`src/rtl/tie_cfg_pkg.sv`:
```
// Shared types and helpers for the tie_cfg_bank configurable tie-cell bank.
// Honours TIE_CFG_PARITY_EN: when defined, frames carry a trailing even-parity bit.
package tie_cfg_pkg;

  typedef enum logic [1:0] {
    IDLE  = 2'd0,
    SHIFT = 2'd1,
    READY = 2'd2,
    LOCK  = 2'd3
  } state_t;

`ifdef TIE_CFG_PARITY_EN
  localparam bit PARITY_EN = 1'b1;
`else
  localparam bit PARITY_EN = 1'b0;
`endif

  // Frame length in serial bits: data bits plus the optional parity bit.
  function automatic int frameLen(input int width);
    return PARITY_EN ? width + 1 : width;
  endfunction

  function automatic logic evenParity(input logic [63:0] data);
    return ^data;
  endfunction

endpackage

```
`src/rtl/tie_cfg_shreg.sv`:
```
// Shadow shift register, frame bit counter and FULL detection for tie_cfg_bank.
// Honours TIE_CFG_PARITY_EN: the last frame bit lands in a separate parity flop.
module tie_cfg_shreg
  import tie_cfg_pkg::*;
#(
  parameter int             WIDTH       = 8,
  parameter logic [WIDTH-1:0] RESET_VALUE = {WIDTH{1'b1}},
  parameter int             FRAME_LEN   = WIDTH,
  parameter int             CNT_W       = $clog2(FRAME_LEN + 1)
) (
  input  logic             i_clk,
  input  logic             i_rst,
  input  logic             i_shift,
  input  logic             i_clear,
  input  logic             i_sdi,
  output logic [WIDTH-1:0] o_shadow,
  output logic             o_full,
  output logic             o_lastBit,
  output logic             o_parityOk
);

  logic [WIDTH-1:0] r_shadow;
  logic [CNT_W-1:0] r_cnt;
  logic [WIDTH-1:0] w_shiftNext;
  logic             w_full;
  logic             w_dataPhase;

  assign w_full      = (r_cnt == CNT_W'(FRAME_LEN));
  assign w_dataPhase = (r_cnt < CNT_W'(WIDTH));

  generate
    if (WIDTH == 1) begin : g_oneBit
      assign w_shiftNext = i_sdi;
    end else begin : g_multiBit
      assign w_shiftNext = {r_shadow[WIDTH-2:0], i_sdi};
    end
  endgenerate

  always_ff @(posedge i_clk) begin
    if (i_rst || i_clear) begin
      r_shadow <= RESET_VALUE;
      r_cnt    <= '0;
    end else if (i_shift && !w_full) begin
      if (w_dataPhase) begin
        r_shadow <= w_shiftNext;
      end
      r_cnt <= r_cnt + 1'b1;
    end
  end

`ifdef TIE_CFG_PARITY_EN
  logic r_parity;

  // Only the bit following the last data bit is captured as parity.
  always_ff @(posedge i_clk) begin
    if (i_rst || i_clear) begin
      r_parity <= 1'b0;
    end else if (i_shift && !w_full && !w_dataPhase) begin
      r_parity <= i_sdi;
    end
  end

  assign o_parityOk = (evenParity(64'(r_shadow)) == r_parity);
`else
  assign o_parityOk = 1'b1;
`endif

  assign o_shadow  = r_shadow;
  assign o_full    = w_full;
  assign o_lastBit = (r_cnt == CNT_W'(FRAME_LEN - 1));

endmodule

```
`src/rtl/tie_cfg_bank.sv`:
```
// Bank of WIDTH runtime-programmable tie outputs with serial load, commit and lock.
// Honours TIE_CFG_PARITY_EN: commits are accepted only for frames with good even parity.
module tie_cfg_bank
  import tie_cfg_pkg::*;
#(
  parameter int               WIDTH       = 8,
  parameter logic [WIDTH-1:0] RESET_VALUE = {WIDTH{1'b1}}
) (
  input  logic             CLK,
  input  logic             RST,
  input  logic             SDI,
  input  logic             SEN,
  input  logic             COMMIT,
  input  logic             LOCK_REQ,
  output logic [WIDTH-1:0] Y,
  output logic             FULL,
  output logic             DONE,
  output logic             ERR,
  output logic             OVF,
  output logic             LOCKED
);

  localparam int FRAME_LEN = frameLen(WIDTH);
  localparam int CNT_W     = $clog2(FRAME_LEN + 1);

  state_t           r_state;
  state_t           w_nextState;
  logic [WIDTH-1:0] r_y;
  logic             r_done;
  logic             r_err;
  logic             r_ovf;

  logic [WIDTH-1:0] w_shadow;
  logic             w_full;
  logic             w_lastBit;
  logic             w_parityOk;
  logic             w_shiftEn;
  logic             w_clear;
  logic             w_loadY;
  logic             w_doneNext;
  logic             w_errNext;
  logic             w_ovfSet;
  logic             w_ovfClr;

  tie_cfg_shreg #(
    .WIDTH       (WIDTH),
    .RESET_VALUE (RESET_VALUE),
    .FRAME_LEN   (FRAME_LEN),
    .CNT_W       (CNT_W)
  ) u_shreg (
    .i_clk      (CLK),
    .i_rst      (RST),
    .i_shift    (w_shiftEn),
    .i_clear    (w_clear),
    .i_sdi      (SDI),
    .o_shadow   (w_shadow),
    .o_full     (w_full),
    .o_lastBit  (w_lastBit),
    .o_parityOk (w_parityOk)
  );

  always_ff @(posedge CLK) begin
    if (RST) begin
      r_state <= IDLE;
      r_y     <= RESET_VALUE;
      r_done  <= 1'b0;
      r_err   <= 1'b0;
      r_ovf   <= 1'b0;
    end else begin
      r_state <= w_nextState;
      r_done  <= w_doneNext;
      r_err   <= w_errNext;
      if (w_loadY) begin
        r_y <= w_shadow;
      end
      if (w_ovfClr) begin
        r_ovf <= 1'b0;
      end else if (w_ovfSet) begin
        r_ovf <= 1'b1;
      end
    end
  end

  // Priority within an unlocked state: LOCK_REQ, then COMMIT, then SEN.
  always_comb begin
    w_nextState = r_state;
    w_shiftEn   = 1'b0;
    w_clear     = 1'b0;
    w_loadY     = 1'b0;
    w_doneNext  = 1'b0;
    w_errNext   = 1'b0;
    w_ovfSet    = 1'b0;
    w_ovfClr    = 1'b0;
    if (r_state != LOCK) begin
      if (LOCK_REQ) begin
        w_nextState = LOCK;
        w_clear     = 1'b1;
      end else if (COMMIT) begin
        w_nextState = IDLE;
        w_clear     = 1'b1;
        if (r_state == READY && w_parityOk) begin
          w_loadY    = 1'b1;
          w_doneNext = 1'b1;
          w_ovfClr   = 1'b1;
        end else begin
          w_errNext = 1'b1;
        end
      end else if (SEN) begin
        if (r_state == READY) begin
          w_ovfSet = 1'b1;
        end else begin
          w_shiftEn   = 1'b1;
          w_nextState = w_lastBit ? READY : SHIFT;
        end
      end
    end
  end

  assign Y      = r_y;
  assign FULL   = w_full;
  assign DONE   = r_done;
  assign ERR    = r_err;
  assign OVF    = r_ovf;
  assign LOCKED = (r_state == LOCK);

endmodule
```
`config.mk`:
```
export PLATFORM = ihp-sg13g2
export DESIGN_NAME = tie_cfg_bank
export DESIGN_NICKNAME = d
export VERILOG_FILES = /design/src/rtl/tie_cfg_pkg.sv /design/src/rtl/tie_cfg_shreg.sv /design/src/rtl/tie_cfg_bank.sv
export SDC_FILE = /design/constraint.sdc
export NUM_CORES = 1
export LEC_CHECK = 0
export BUFFER_PORTS_ARGS = -buffer_cell sg13g2_buf_1
export CAP_MARGIN = 20
export CORE_MARGIN = 20
export CORE_UTILIZATION = 50
export CTS_CLUSTER_SIZE = 8
export DETAILED_ROUTE_END_ITERATION = 8
export PLACE_DENSITY = 0.76
export SLEW_MARGIN = 0
export SYNTH_ARGS = -nofsm -noshare
export SYNTH_HDL_FRONTEND = slang
export SYNTH_SLANG_ARGS = --single-unit
```
`constraint.sdc`:
```
create_clock -name CLK -period 0.9 [get_ports CLK]
set_clock_uncertainty 0.1 [all_clocks]
set_input_delay 0.18 -clock CLK [delete_from_list [all_inputs] [get_ports CLK]]
set_output_delay 0.18 -clock CLK [all_outputs]
set_load 0.05 [all_outputs]
```
---- Word-level counts from Yosys, hierarchy flattened ----
Index checks and enable logic that the tools add are counted.
operators by class
  div/mod/pow operators ................... 0
  shift operators ......................... 0
  $add $sub $neg .......................... 1
  bitwise logic cells ..................... 2
  reduce and logical (&&, ||, !) cells .... 8
  muxes and demuxes ....................... 21
  $mul .................................... 0
  equality and inequality tests ........... 6
  order comparisons ....................... 1
operator list
  kind                   number
  $mux W1                16
  $mux W2                5
  $add A4 B1 Y4 const B  1
  $eq A2 B2 Y1 const B   2
  $eq A4 B3 Y1 const B   1
  $eq A4 B4 Y1 const B   1
  $lt A4 B4 Y1 const B   1
  $reduce_or A4 Y1       1
  $ne A3 B3 Y1 const B   1
  $reduce_and A3 Y1      1
  $reduce_bool A3 Y1     1
  $ne A2 B2 Y1 const B   1
  $not A1 Y1             2
  $reduce_and A2 Y1      1
  $reduce_or A2 Y1       1
  $logic_and A1 B1 Y1    1
  $logic_not A1 Y1       1
  $logic_or A1 B1 Y1     1
word-level totals
  flip-flop bits (word level) ............. 25
  memory bits (read-only) ................. 0
  RAM bits ................................ 0
  latch bits .............................. 0
  output and inout port bits .............. 13
  memories kept ........................... 0
  word-level logic and storage cells ...... 46
  bits of input ports ..................... 6

---- Depth between registers and ports, before layout ----
Gate-level depths: netlist of the first run.
  depth after elaboration ................. 8
  mapped depth ............................ 5
  gate-level depth less buffers ........... 4

---- By module ----
From an unflattened synthesis of the first run, not the netlist that was laid out.
second synthesis, totals
  cells, all modules ...................... 125
  area total of the unflattened synthesis .. 2,099.0 um2
by module, submodules not included
  module         times used  cells an instance  area an instance (um2)  sequential area each (um2)
  tie_cfg_bank   1           69                 1,099.2                 636.9
  tie_cfg_shreg  1           56                 999.7                   587.9

---- Worst setup path before layout of the first run ----
Ideal clock, no wire load.
  kind .................................... register to register
  from .................................... reg u_shreg.r_cnt[3]
  to ...................................... reg u_shreg.r_cnt[0]
  slack ................................... -602 ps
  library setup time ...................... 123 ps
  period minus slack after synthesis ...... 1,502 ps
  data required time ...................... 677 ps
  path buffers ............................ 0
  cell stages (with the launch flop) ...... 5
  data arrival time ....................... 1,279 ps
  path through ............................ dfrbpq_1 > inv_1 > nor4_1 > or3_1 > a21oi_1
between the ends
  longest elaborated chain between the ends .. 3
ends and longest elaborated chain
  element                 line                 source
  start, declared         tie_cfg_shreg.sv:23  logic [CNT_W-1:0] r_cnt;
  start signal, assigned  tie_cfg_shreg.sv:47  r_cnt <= r_cnt + 1'b1;
  $eq A4 B4 Y1            tie_cfg_shreg.sv:28  assign w_full = (r_cnt == CNT_W'(FRAME_LEN));
  via FULL                tie_cfg_bank.sv:16   output logic FULL,
  $logic_not A1 Y1        tie_cfg_shreg.sv:43  end else if (i_shift && !w_full) begin
  $logic_and A1 B1 Y1     tie_cfg_shreg.sv:43
The timed path passes the listed nets, and every way through them passes these cells.
A chain may end at the register's enable or synchronous reset.

---- Worst setup path after layout of the first run ----
  from .................................... reg u_shreg.r_cnt[1]
  to ...................................... out FULL
between the ends
  longest elaborated chain between the ends .. 1
ends and longest elaborated chain
  element        line
  $eq A4 B4 Y1   tie_cfg_shreg.sv:28
  end, declared  tie_cfg_bank.sv:16
No other way between the ends.

==> results of run 1 <==
-- state kept, by name, indices dropped and copies added (netlist names) --
signal	flops
DONE	1
ERR	1
OVF	1
u_shreg.o_shadow	8
r_state	2
Y	8
u_shreg.r_cnt	4
-- layer usage --
metal	up-vias	wire [µm]	GRT usage, %
Metal5	-	14	0
Metal4	2	133	0
Metal1	554	-	-
Metal2	449	2470	14.8
Metal3	19	1600	7.57
-- repair_timing --
item                                    4_1_cts  5_1_grt
cloned                                        0        0
pin swaps                                    20       26
endpoints found under the setup margin       30       30
gates resized for setup                      13       29
hold buffers                                  0        0
setup buffers                                11        9
-- cell usage after synthesis --
master    count
or2_1         1
nor3_1        2
or4_1         2
xnor2_1       1
a21oi_1       4
nor4_2        2
dfrbpq_1     25
or3_1         1
nand3_1      10
nor2b_1       2
a22oi_1       8
nor4_1        1
nand2b_1      2
and2_1        1
nand2b_2      2
buf_8         1
nand2_1      18
buf_16        1
a221oi_1      1
o21ai_1       1
tiehi         1
xor2_1        2
inv_1        17
nand4_1       1
inv_8         1
buf_2         1
nor2_1       10
nor2_2        2
-- cell type report --
type / count / area [µm²]
inverters: 18 / 112
clock inverters: 3 / 16.3
clock buffers: 5 / 45.4
flip-flops and latches: 25 / 1230
multi-input cells: 74 / 807
fillers: 179 / 924
repair buffers: 53 / 599
tie cells: 25 / 181
-- where the power goes --
group	internal [mW]	switching [mW]
clock	0.122	0.244
combinational	0.0857	0.101
sequential	1.41	0.00814
total	1.61	0.353
-- cell families (layout without fill, tap and decap cells) --
logic type / count (synthesis) / count (layout)
XOR/XNOR: 3 / 3
flip-flops: 25 / 25
other: 1 / 25
AO/OA/AOI/OAI: 14 / 14
buffers and inverters: 21 / 79
AND/OR/NAND/NOR: 57 / 57
-- critical path: stages (launching register included) --
cell	delay, ns
dfrbpq_1	0.21
buf_2	0.08
nor4_2	0.15
buf_8	0.14
-- final timing paths --
check / from / cells after the start / to
worst max register to register: u_shreg.r_cnt[1] / 7 / r_state[0]
worst min-delay path: SDI / 3 / u_shreg.o_shadow[0]
worst min register to register: OVF / 2 / OVF
worst max-delay path: u_shreg.r_cnt[1] / 3 / FULL
==> impl_metrics.tcl, run 1 <==
set metrics [dict create \
    start_kind "register" \
    ff2ff_setup_slack_ns -0.13 \
    rsz0062_at_grt "true" \
    powerDensity_mw_per_mm2 657 \
    finalCritPeriodShare_pct 119 \
    timing.hold.ws_ns 0.0506 \
    outcome "complete, but fails checks" \
    antenna_found_initial 0 \
    grt_pass1_wl_um 6340 \
    place.gp.congestion 0.458 \
    dp.cells 179 \
    report.final.slew_viol_count 0 \
    yosys.area.top_type "dfrbpq_1" \
    synthCells 121 \
    fin_area_mm2 0.00300 \
    io_pins 19 \
    setup_viol 24 \
    area_growth_pct 40.3 \
    die_area_mm2 0.0111 \
    cts_root_buf "buf_2" \
    numCtsBuffers 5 \
    h-tree-depth 2 \
    worst_slew_pin_slew_ns 0.179 \
    wirelength_um 4220 \
    endpoint_kind "primary output" \
    clock_sinks 25 \
    core_area_mm2 0.00392 \
    clk_latency_ns 0.21 \
    synthesis.area_mm2 0.00214 \
    drv_cap 0 \
    antennaDiodeCount 0 \
    worst_slack_ns -0.173 \
    rows 16 \
    place_ws_ns -0.136 \
    synth_simple_gate_area_share_pct 24.6 \
    relSlewSlack_pct 92.9 \
    grt_pass1_vias 1015 \
    route.detailed.drc 0 \
    synth_comb_area_leader "simple AND/OR/NAND/NOR gates" \
    drv_fanout 0 \
    hp-class "primary input to register" \
    syn_avg_cell_area_um2 17.6 \
    cp.required_ns 0.62 \
    tritoncts "built" \
    finalCriticalPeriod_ns 1.07 \
    ys_warn_count 1 \
    vias 1024 \
    io_buffers 18 \
    hold_viol 0 \
    drtPass1Iterations 4 \
    placed_area_mm2 0.00259 \
    clk_pin_slew_ns 0.09 \
    ant_nets 0 \
    wire_per_inst_um 20.8 \
    final_cell_mix "25 x tiehi, 24 x buf_2, 24 x buf_1, 20 x dfrbpq_1, 19 x inv_1" \
    die_w_um 105 \
    fmax_mhz 932 \
    ys_seq_elements 25 \
    well_tap_count 0 \
    leakagePower_nw 77.2 \
    grt.overflow.total 0 \
    initial_core_util_pct 54.5 \
    yosys-mux-area-fraction_pct 0 \
    grt_max_degree 9 \
    synth_xor_area_share_pct 2.04 \
    via_per_inst 5.04 \
    synth_area_leaders "dfrbpq_1 57%, nand2_1 6.1%, inv_1 4.3%" \
    fp.dieH_um 105 \
    dp_hpwl_um 2780 \
    max-clock-path-buffers 2 \
    first_iter_violations 42 \
    violations "setup timing" \
    finalPower_mw 1.97 \
    synth_compound_area_share_pct 6.87 \
    crit_arrival_ns 0.79 \
    layout_commonest_cell "tiehi" \
    drive_above_1_share_pct 34.0 \
    nets 208 \
    crit_type "register to primary output" \
    utilization_pct 76.4 \
    synthDistinctLibCells 28 \
    yosys.area.top_type_share_pct 57.4 \
    fin_setup_tns_ns -1.67 \
    final_cell_count_no_fill 203 \
    cp_max_fo 2 \
    track_usage_pct 5.35 \
    synth_sequential_area_ratio_pct 57.4 \
    peakVddDrop_mv 8.83 \
]
No activity file was read; power rests on OpenSTA's default activity.
==> run 2: changes to the inputs <==
Settings changed: GPL_TIMING_DRIVEN set to 0.
==> impl_metrics.tcl, run 2 (synthesis results as in run 1) <==
set metrics [dict create \
    ant_nets 0 \
    rows 16 \
    track_usage_pct 4.50 \
    violations "setup timing" \
    fmax_mhz 959 \
    final_cell_mix "25 x tiehi, 19 x dfrbpq_1, 19 x inv_1, 18 x buf_2, 14 x buf_1" \
    finalPower_mw 1.93 \
    fp.dieH_um 105 \
    worst_slew_pin_slew_ns 0.207 \
    vias 933 \
    drive_above_1_share_pct 30.1 \
    leakagePower_nw 88.3 \
    utilization_pct 72.5 \
    powerDensity_mw_per_mm2 680 \
    relSlewSlack_pct 91.7 \
    io_buffers 17 \
    numCtsBuffers 5 \
    cts_root_buf "buf_2" \
    reg2regPathDepth 5 \
    max-clock-path-buffers 2 \
    nets 191 \
    h-tree-depth 2 \
    rsz0062_at_grt "true" \
    grt.overflow.total 0 \
    cp.required_ns 0.62 \
    endpoint_kind "primary output" \
    area_growth_pct 33.1 \
    setup_viol 25 \
    dp_hpwl_um 2450 \
    fin_setup_tns_ns -1.38 \
    start_kind "register" \
    finalCriticalPeriod_ns 1.04 \
    grt_pass1_wl_um 5340 \
    via_per_inst 5.02 \
    drv_fanout 0 \
    hold_depth 3 \
    timing.hold.ws_ns 0.0699 \
    drtPass1Iterations 6 \
    tritoncts "built" \
    cp_max_fo 2 \
    die_area_mm2 0.0111 \
    well_tap_count 0 \
    hp-class "primary input to register" \
    initial_core_util_pct 54.5 \
    first_iter_violations 55 \
    crit_type "register to primary output" \
    hold_viol 0 \
    grt_pass1_vias 970 \
    clk_latency_ns 0.21 \
    drv_cap 0 \
    peakVddDrop_mv 6.35 \
    place.gp.congestion 0.458 \
    clock_sinks 25 \
    clk_pin_slew_ns 0.08 \
    core_area_mm2 0.00392 \
    crit_arrival_ns 0.76 \
    antenna_found_initial 0 \
    wire_per_inst_um 18.7 \
    fin_area_mm2 0.00284 \
    io_pins 19 \
    route.detailed.drc 0 \
    placed_area_mm2 0.00248 \
    layout_commonest_cell "tiehi" \
    grt_max_degree 9 \
    report.final.slew_viol_count 0 \
    antennaDiodeCount 0 \
    finalCritPeriodShare_pct 116 \
    worst_slack_ns -0.143 \
    die_w_um 105 \
    wirelength_um 3480 \
    outcome "complete, but fails checks" \
]
==> run 2: cell count changes in the layout (fill, tap and decap cells not counted), sizes merged <==
cell,delta
buf,-18
dlygate4sd3,+1
==> run 2: what timing repair did <==
| action | CTS | global route |
|---|---|---|
| gates resized for setup | 26 | 19 |
| setup buffers | 7 | 7 |
| endpoints found under the hold margin | 3 | 0 |
| pin swaps | 11 | 19 |
| setup endpoints to repair | 31 | 30 |
| hold buffers | 1 | 0 |
==> run 2: worst paths after layout <==
kind / startpoint / end / slack [ns]
setup / recovery: u_shreg.r_cnt[0] / FULL / -0.14
setup reg to reg: u_shreg.r_cnt[0] / u_shreg.r_cnt[3] / -0.14
hold reg to reg: OVF / OVF / 0.21
hold / removal: SDI / u_shreg.o_shadow[0] / 0.07
==> run 2: metal layers <==
layer	vias up	routed length (µm)	global-route usage, %
Metal4	0	61	0
Metal5	-	0	0
Metal1	517	-	-
Metal3	10	1470	6.81
Metal2	406	1950	11.9
==> run 2: per-stage QoR <==
step / setup slack (ns) / cells
2_1_floorplan: -0.156 / 145
3_3_place_gp: -0.218 / 162
3_5_place_dp: -0.320 / 165
4_1_cts: -0.149 / 180
5_1_grt: -0.221 / 186
6_report: -0.143 / 186
==> run 2: critical path, stage by stage, from the launching register on <==
cell and delay (ns):
dfrbpq_2 0.22, nor4_2 0.20, buf_8 0.14
==> run 2: report_power, final <==
group          switching, mW  internal, mW
Combinational         0.0879        0.0790
Sequential           0.00930          1.41
Clock                  0.228         0.122
Total                  0.325          1.61
==> run 2: area by class of cell <==
type,count,area (µm²)
Tie cell,25,181
Multi-Input combinational cell,74,784
Sequential cell,25,1240
Timing Repair Buffer,34,421
Fill cell,175,1080
Buffer,2,47.2
Clock buffer,5,45.4
Inverter,18,112
Clock inverter,3,16.3
==> run 3: changes to the inputs <==
Settings changed: CORE_UTILIZATION 50 to 45, PLACE_DENSITY 0.76 to 0.7.
==> impl_metrics.tcl, run 3 (synthesis results as in run 1) <==
set metrics [dict create \
    powerDensity_mw_per_mm2 688 \
    power.share.switching_pct 16.9 \
    cp_max_fo 2 \
    well_tap_count 0 \
    share_seq_of_total_power_pct 73.6 \
    slowest_delay_ns 0.21 \
    finalCritPeriodShare_pct 118 \
    die_area_mm2 0.0119 \
    fp.dieH_um 109 \
    first_iter_violations 32 \
    cp.required_ns 0.62 \
    crit_slowest_cell "dfrbpq_2" \
    place_ws_ns -0.326 \
    setup_viol 21 \
    leakagePower_nw 118 \
    antennaDiodeCount 0 \
    reg2reg_from "u_shreg.r_cnt[0]" \
    worst_slack_ns -0.160 \
    dp_hpwl_um 2460 \
    tritoncts "built" \
    clockPowerShare_pct 18.5 \
    start_kind "register" \
    h-tree-depth 2 \
    grt_pass1_wl_um 5780 \
    numCtsBuffers 5 \
    drv_fanout 0 \
    grt.overflow.total 0 \
    drive_above_1_share_pct 23.8 \
    internal_power_mw 1.60 \
    clk_latency_ns 0.21 \
    nets 190 \
    core_area_mm2 0.00441 \
    fin_setup_tns_ns -1.04 \
    outcome "complete, but fails checks" \
    combPwrFrac_pct 7.9 \
    wirelength_um 3410 \
    drv_cap 0 \
    clock_sinks 25 \
    ant_nets 0 \
    rsz0062_at_grt "true" \
    layout_commonest_cell "tiehi" \
    die_w_um 109 \
    final_cell_mix "25 x tiehi, 21 x dfrbpq_1, 19 x inv_1, 18 x nand2_1, 16 x buf_2" \
    relSlewSlack_pct 92.4 \
    antenna_found_initial 0 \
    max-clock-path-buffers 2 \
    route.detailed.drc 0 \
    reg2regPathDepth 5 \
    clk_pin_slew_ns 0.09 \
    rows 17 \
    worst_slew_pin_slew_ns 0.189 \
    hp-start "SDI" \
    power_switching_mw 0.324 \
    wire_per_inst_um 18.4 \
    cts_root_buf "buf_2" \
    crit_chain "inv_2 > nor4_2 > buf_8" \
    report.final.slew_viol_count 0 \
    place.gp.congestion 0.506 \
    peakVddDrop_mv 5.97 \
    nFillCells 229 \
    vias 943 \
    io_buffers 17 \
    grt_max_degree 9 \
    hold_viol 0 \
    crit_type "register to primary output" \
    endpoint_kind "primary output" \
    violations "setup timing" \
    fmax_mhz 944 \
    hold_depth 3 \
    hp-class "primary input to register" \
    reg2reg_to "u_shreg.r_cnt[3]" \
    ff2ff_setup_slack_ns -0.07 \
    io_pins 19 \
    crit_arrival_ns 0.78 \
    via_per_inst 5.10 \
    grt_pass1_vias 966 \
    holdPathEnd "u_shreg.o_shadow[0]" \
    area_growth_pct 30.8 \
    initial_core_util_pct 48.4 \
    drtPass1Iterations 4 \
    track_usage_pct 4.37 \
    finalCriticalPeriod_ns 1.06 \
]
==> run 3: cell types whose count changed in the layout (fill, tap and decap cells not counted), sizes merged <==
cell         delta
buf             -2
dlygate4sd3     +1
==> run 3: how the worst max path moves through the flow <==
stage,cells past startpoint,endpoint,slack (ns),start
final,3,FULL,-0.16,u_shreg.r_cnt[3]
after floorplan,3,u_shreg.r_cnt[0],-0.16,u_shreg.r_cnt[0]
after global placement,4,Y[5],-0.23,LOCK_REQ
after CTS,3,FULL,-0.17,u_shreg.r_cnt[3]
after detailed placement,6,Y[4],-0.33,r_state[1]
after global routing,3,FULL,-0.22,u_shreg.r_cnt[3]
==> run 3: stage by stage <==
step           hold WS [ns]  utilization (%)  cells  power (mW)  instance area (µm²)
2_1_floorplan         0.163                -    145        1.53                 2340
3_3_place_gp          0.177             55.7    162        1.56                 2460
3_5_place_dp          0.180             56.2    165        1.56                 2480
4_1_cts             0.00653             61.7    180        1.92                 2720
5_1_grt              0.0574             63.3    185        1.99                 2790
6_report             0.0686             63.3    185        1.92                 2790
==> run 3: layout make-up <==
cell class	instances	area, µm²	area share [%]
tie cells	25	181	6.50
flip-flops and latches	25	1230	44.1
clock inverters	3	16.3	0.585
multi-input cells	74	746	26.7
inverters	18	112	4.03
repair buffers	33	421	15.1
clock buffers	5	45.4	1.62
plain buffers	2	38.1	1.36
==> run 3: critical path: cells and delay by family, from the launching register on <==
family / cells / cell delay (ns)
flip-flops: 1 / 0.21
buffers and inverters: 2 / 0.18
AND/OR/NAND/NOR: 1 / 0.18
==> run 3: timing repair <==
item                                    CTS  global route
resized for setup                        25             9
endpoints found under the setup margin   29            34
setup buffers                             7             5
pin swaps                                10            11
hold buffers                              1             1
hold endpoints to repair                  2             1
==> run 3: routing by layer <==
metal   up-vias  wire [µm]  track usage (%)  part of all wire, %
Metal1      517          -                -                    -
Metal2      404       1840             11.8                   54
Metal3       22       1450             6.37                   43
Metal4        0        112                0                  3.3
Metal5        -          0                0                    0
==> run 3: power groups by stage <==
stage | clock network [mW] | logic, mW | registers (mW)
finish | 0.355 | 0.152 | 1.41
global route | 0.413 | 0.168 | 1.41
detailed placement | 0 | 0.120 | 1.44
CTS | 0.372 | 0.138 | 1.41
floorplan | 0 | 0.0864 | 1.45
global placement | 0 | 0.116 | 1.44
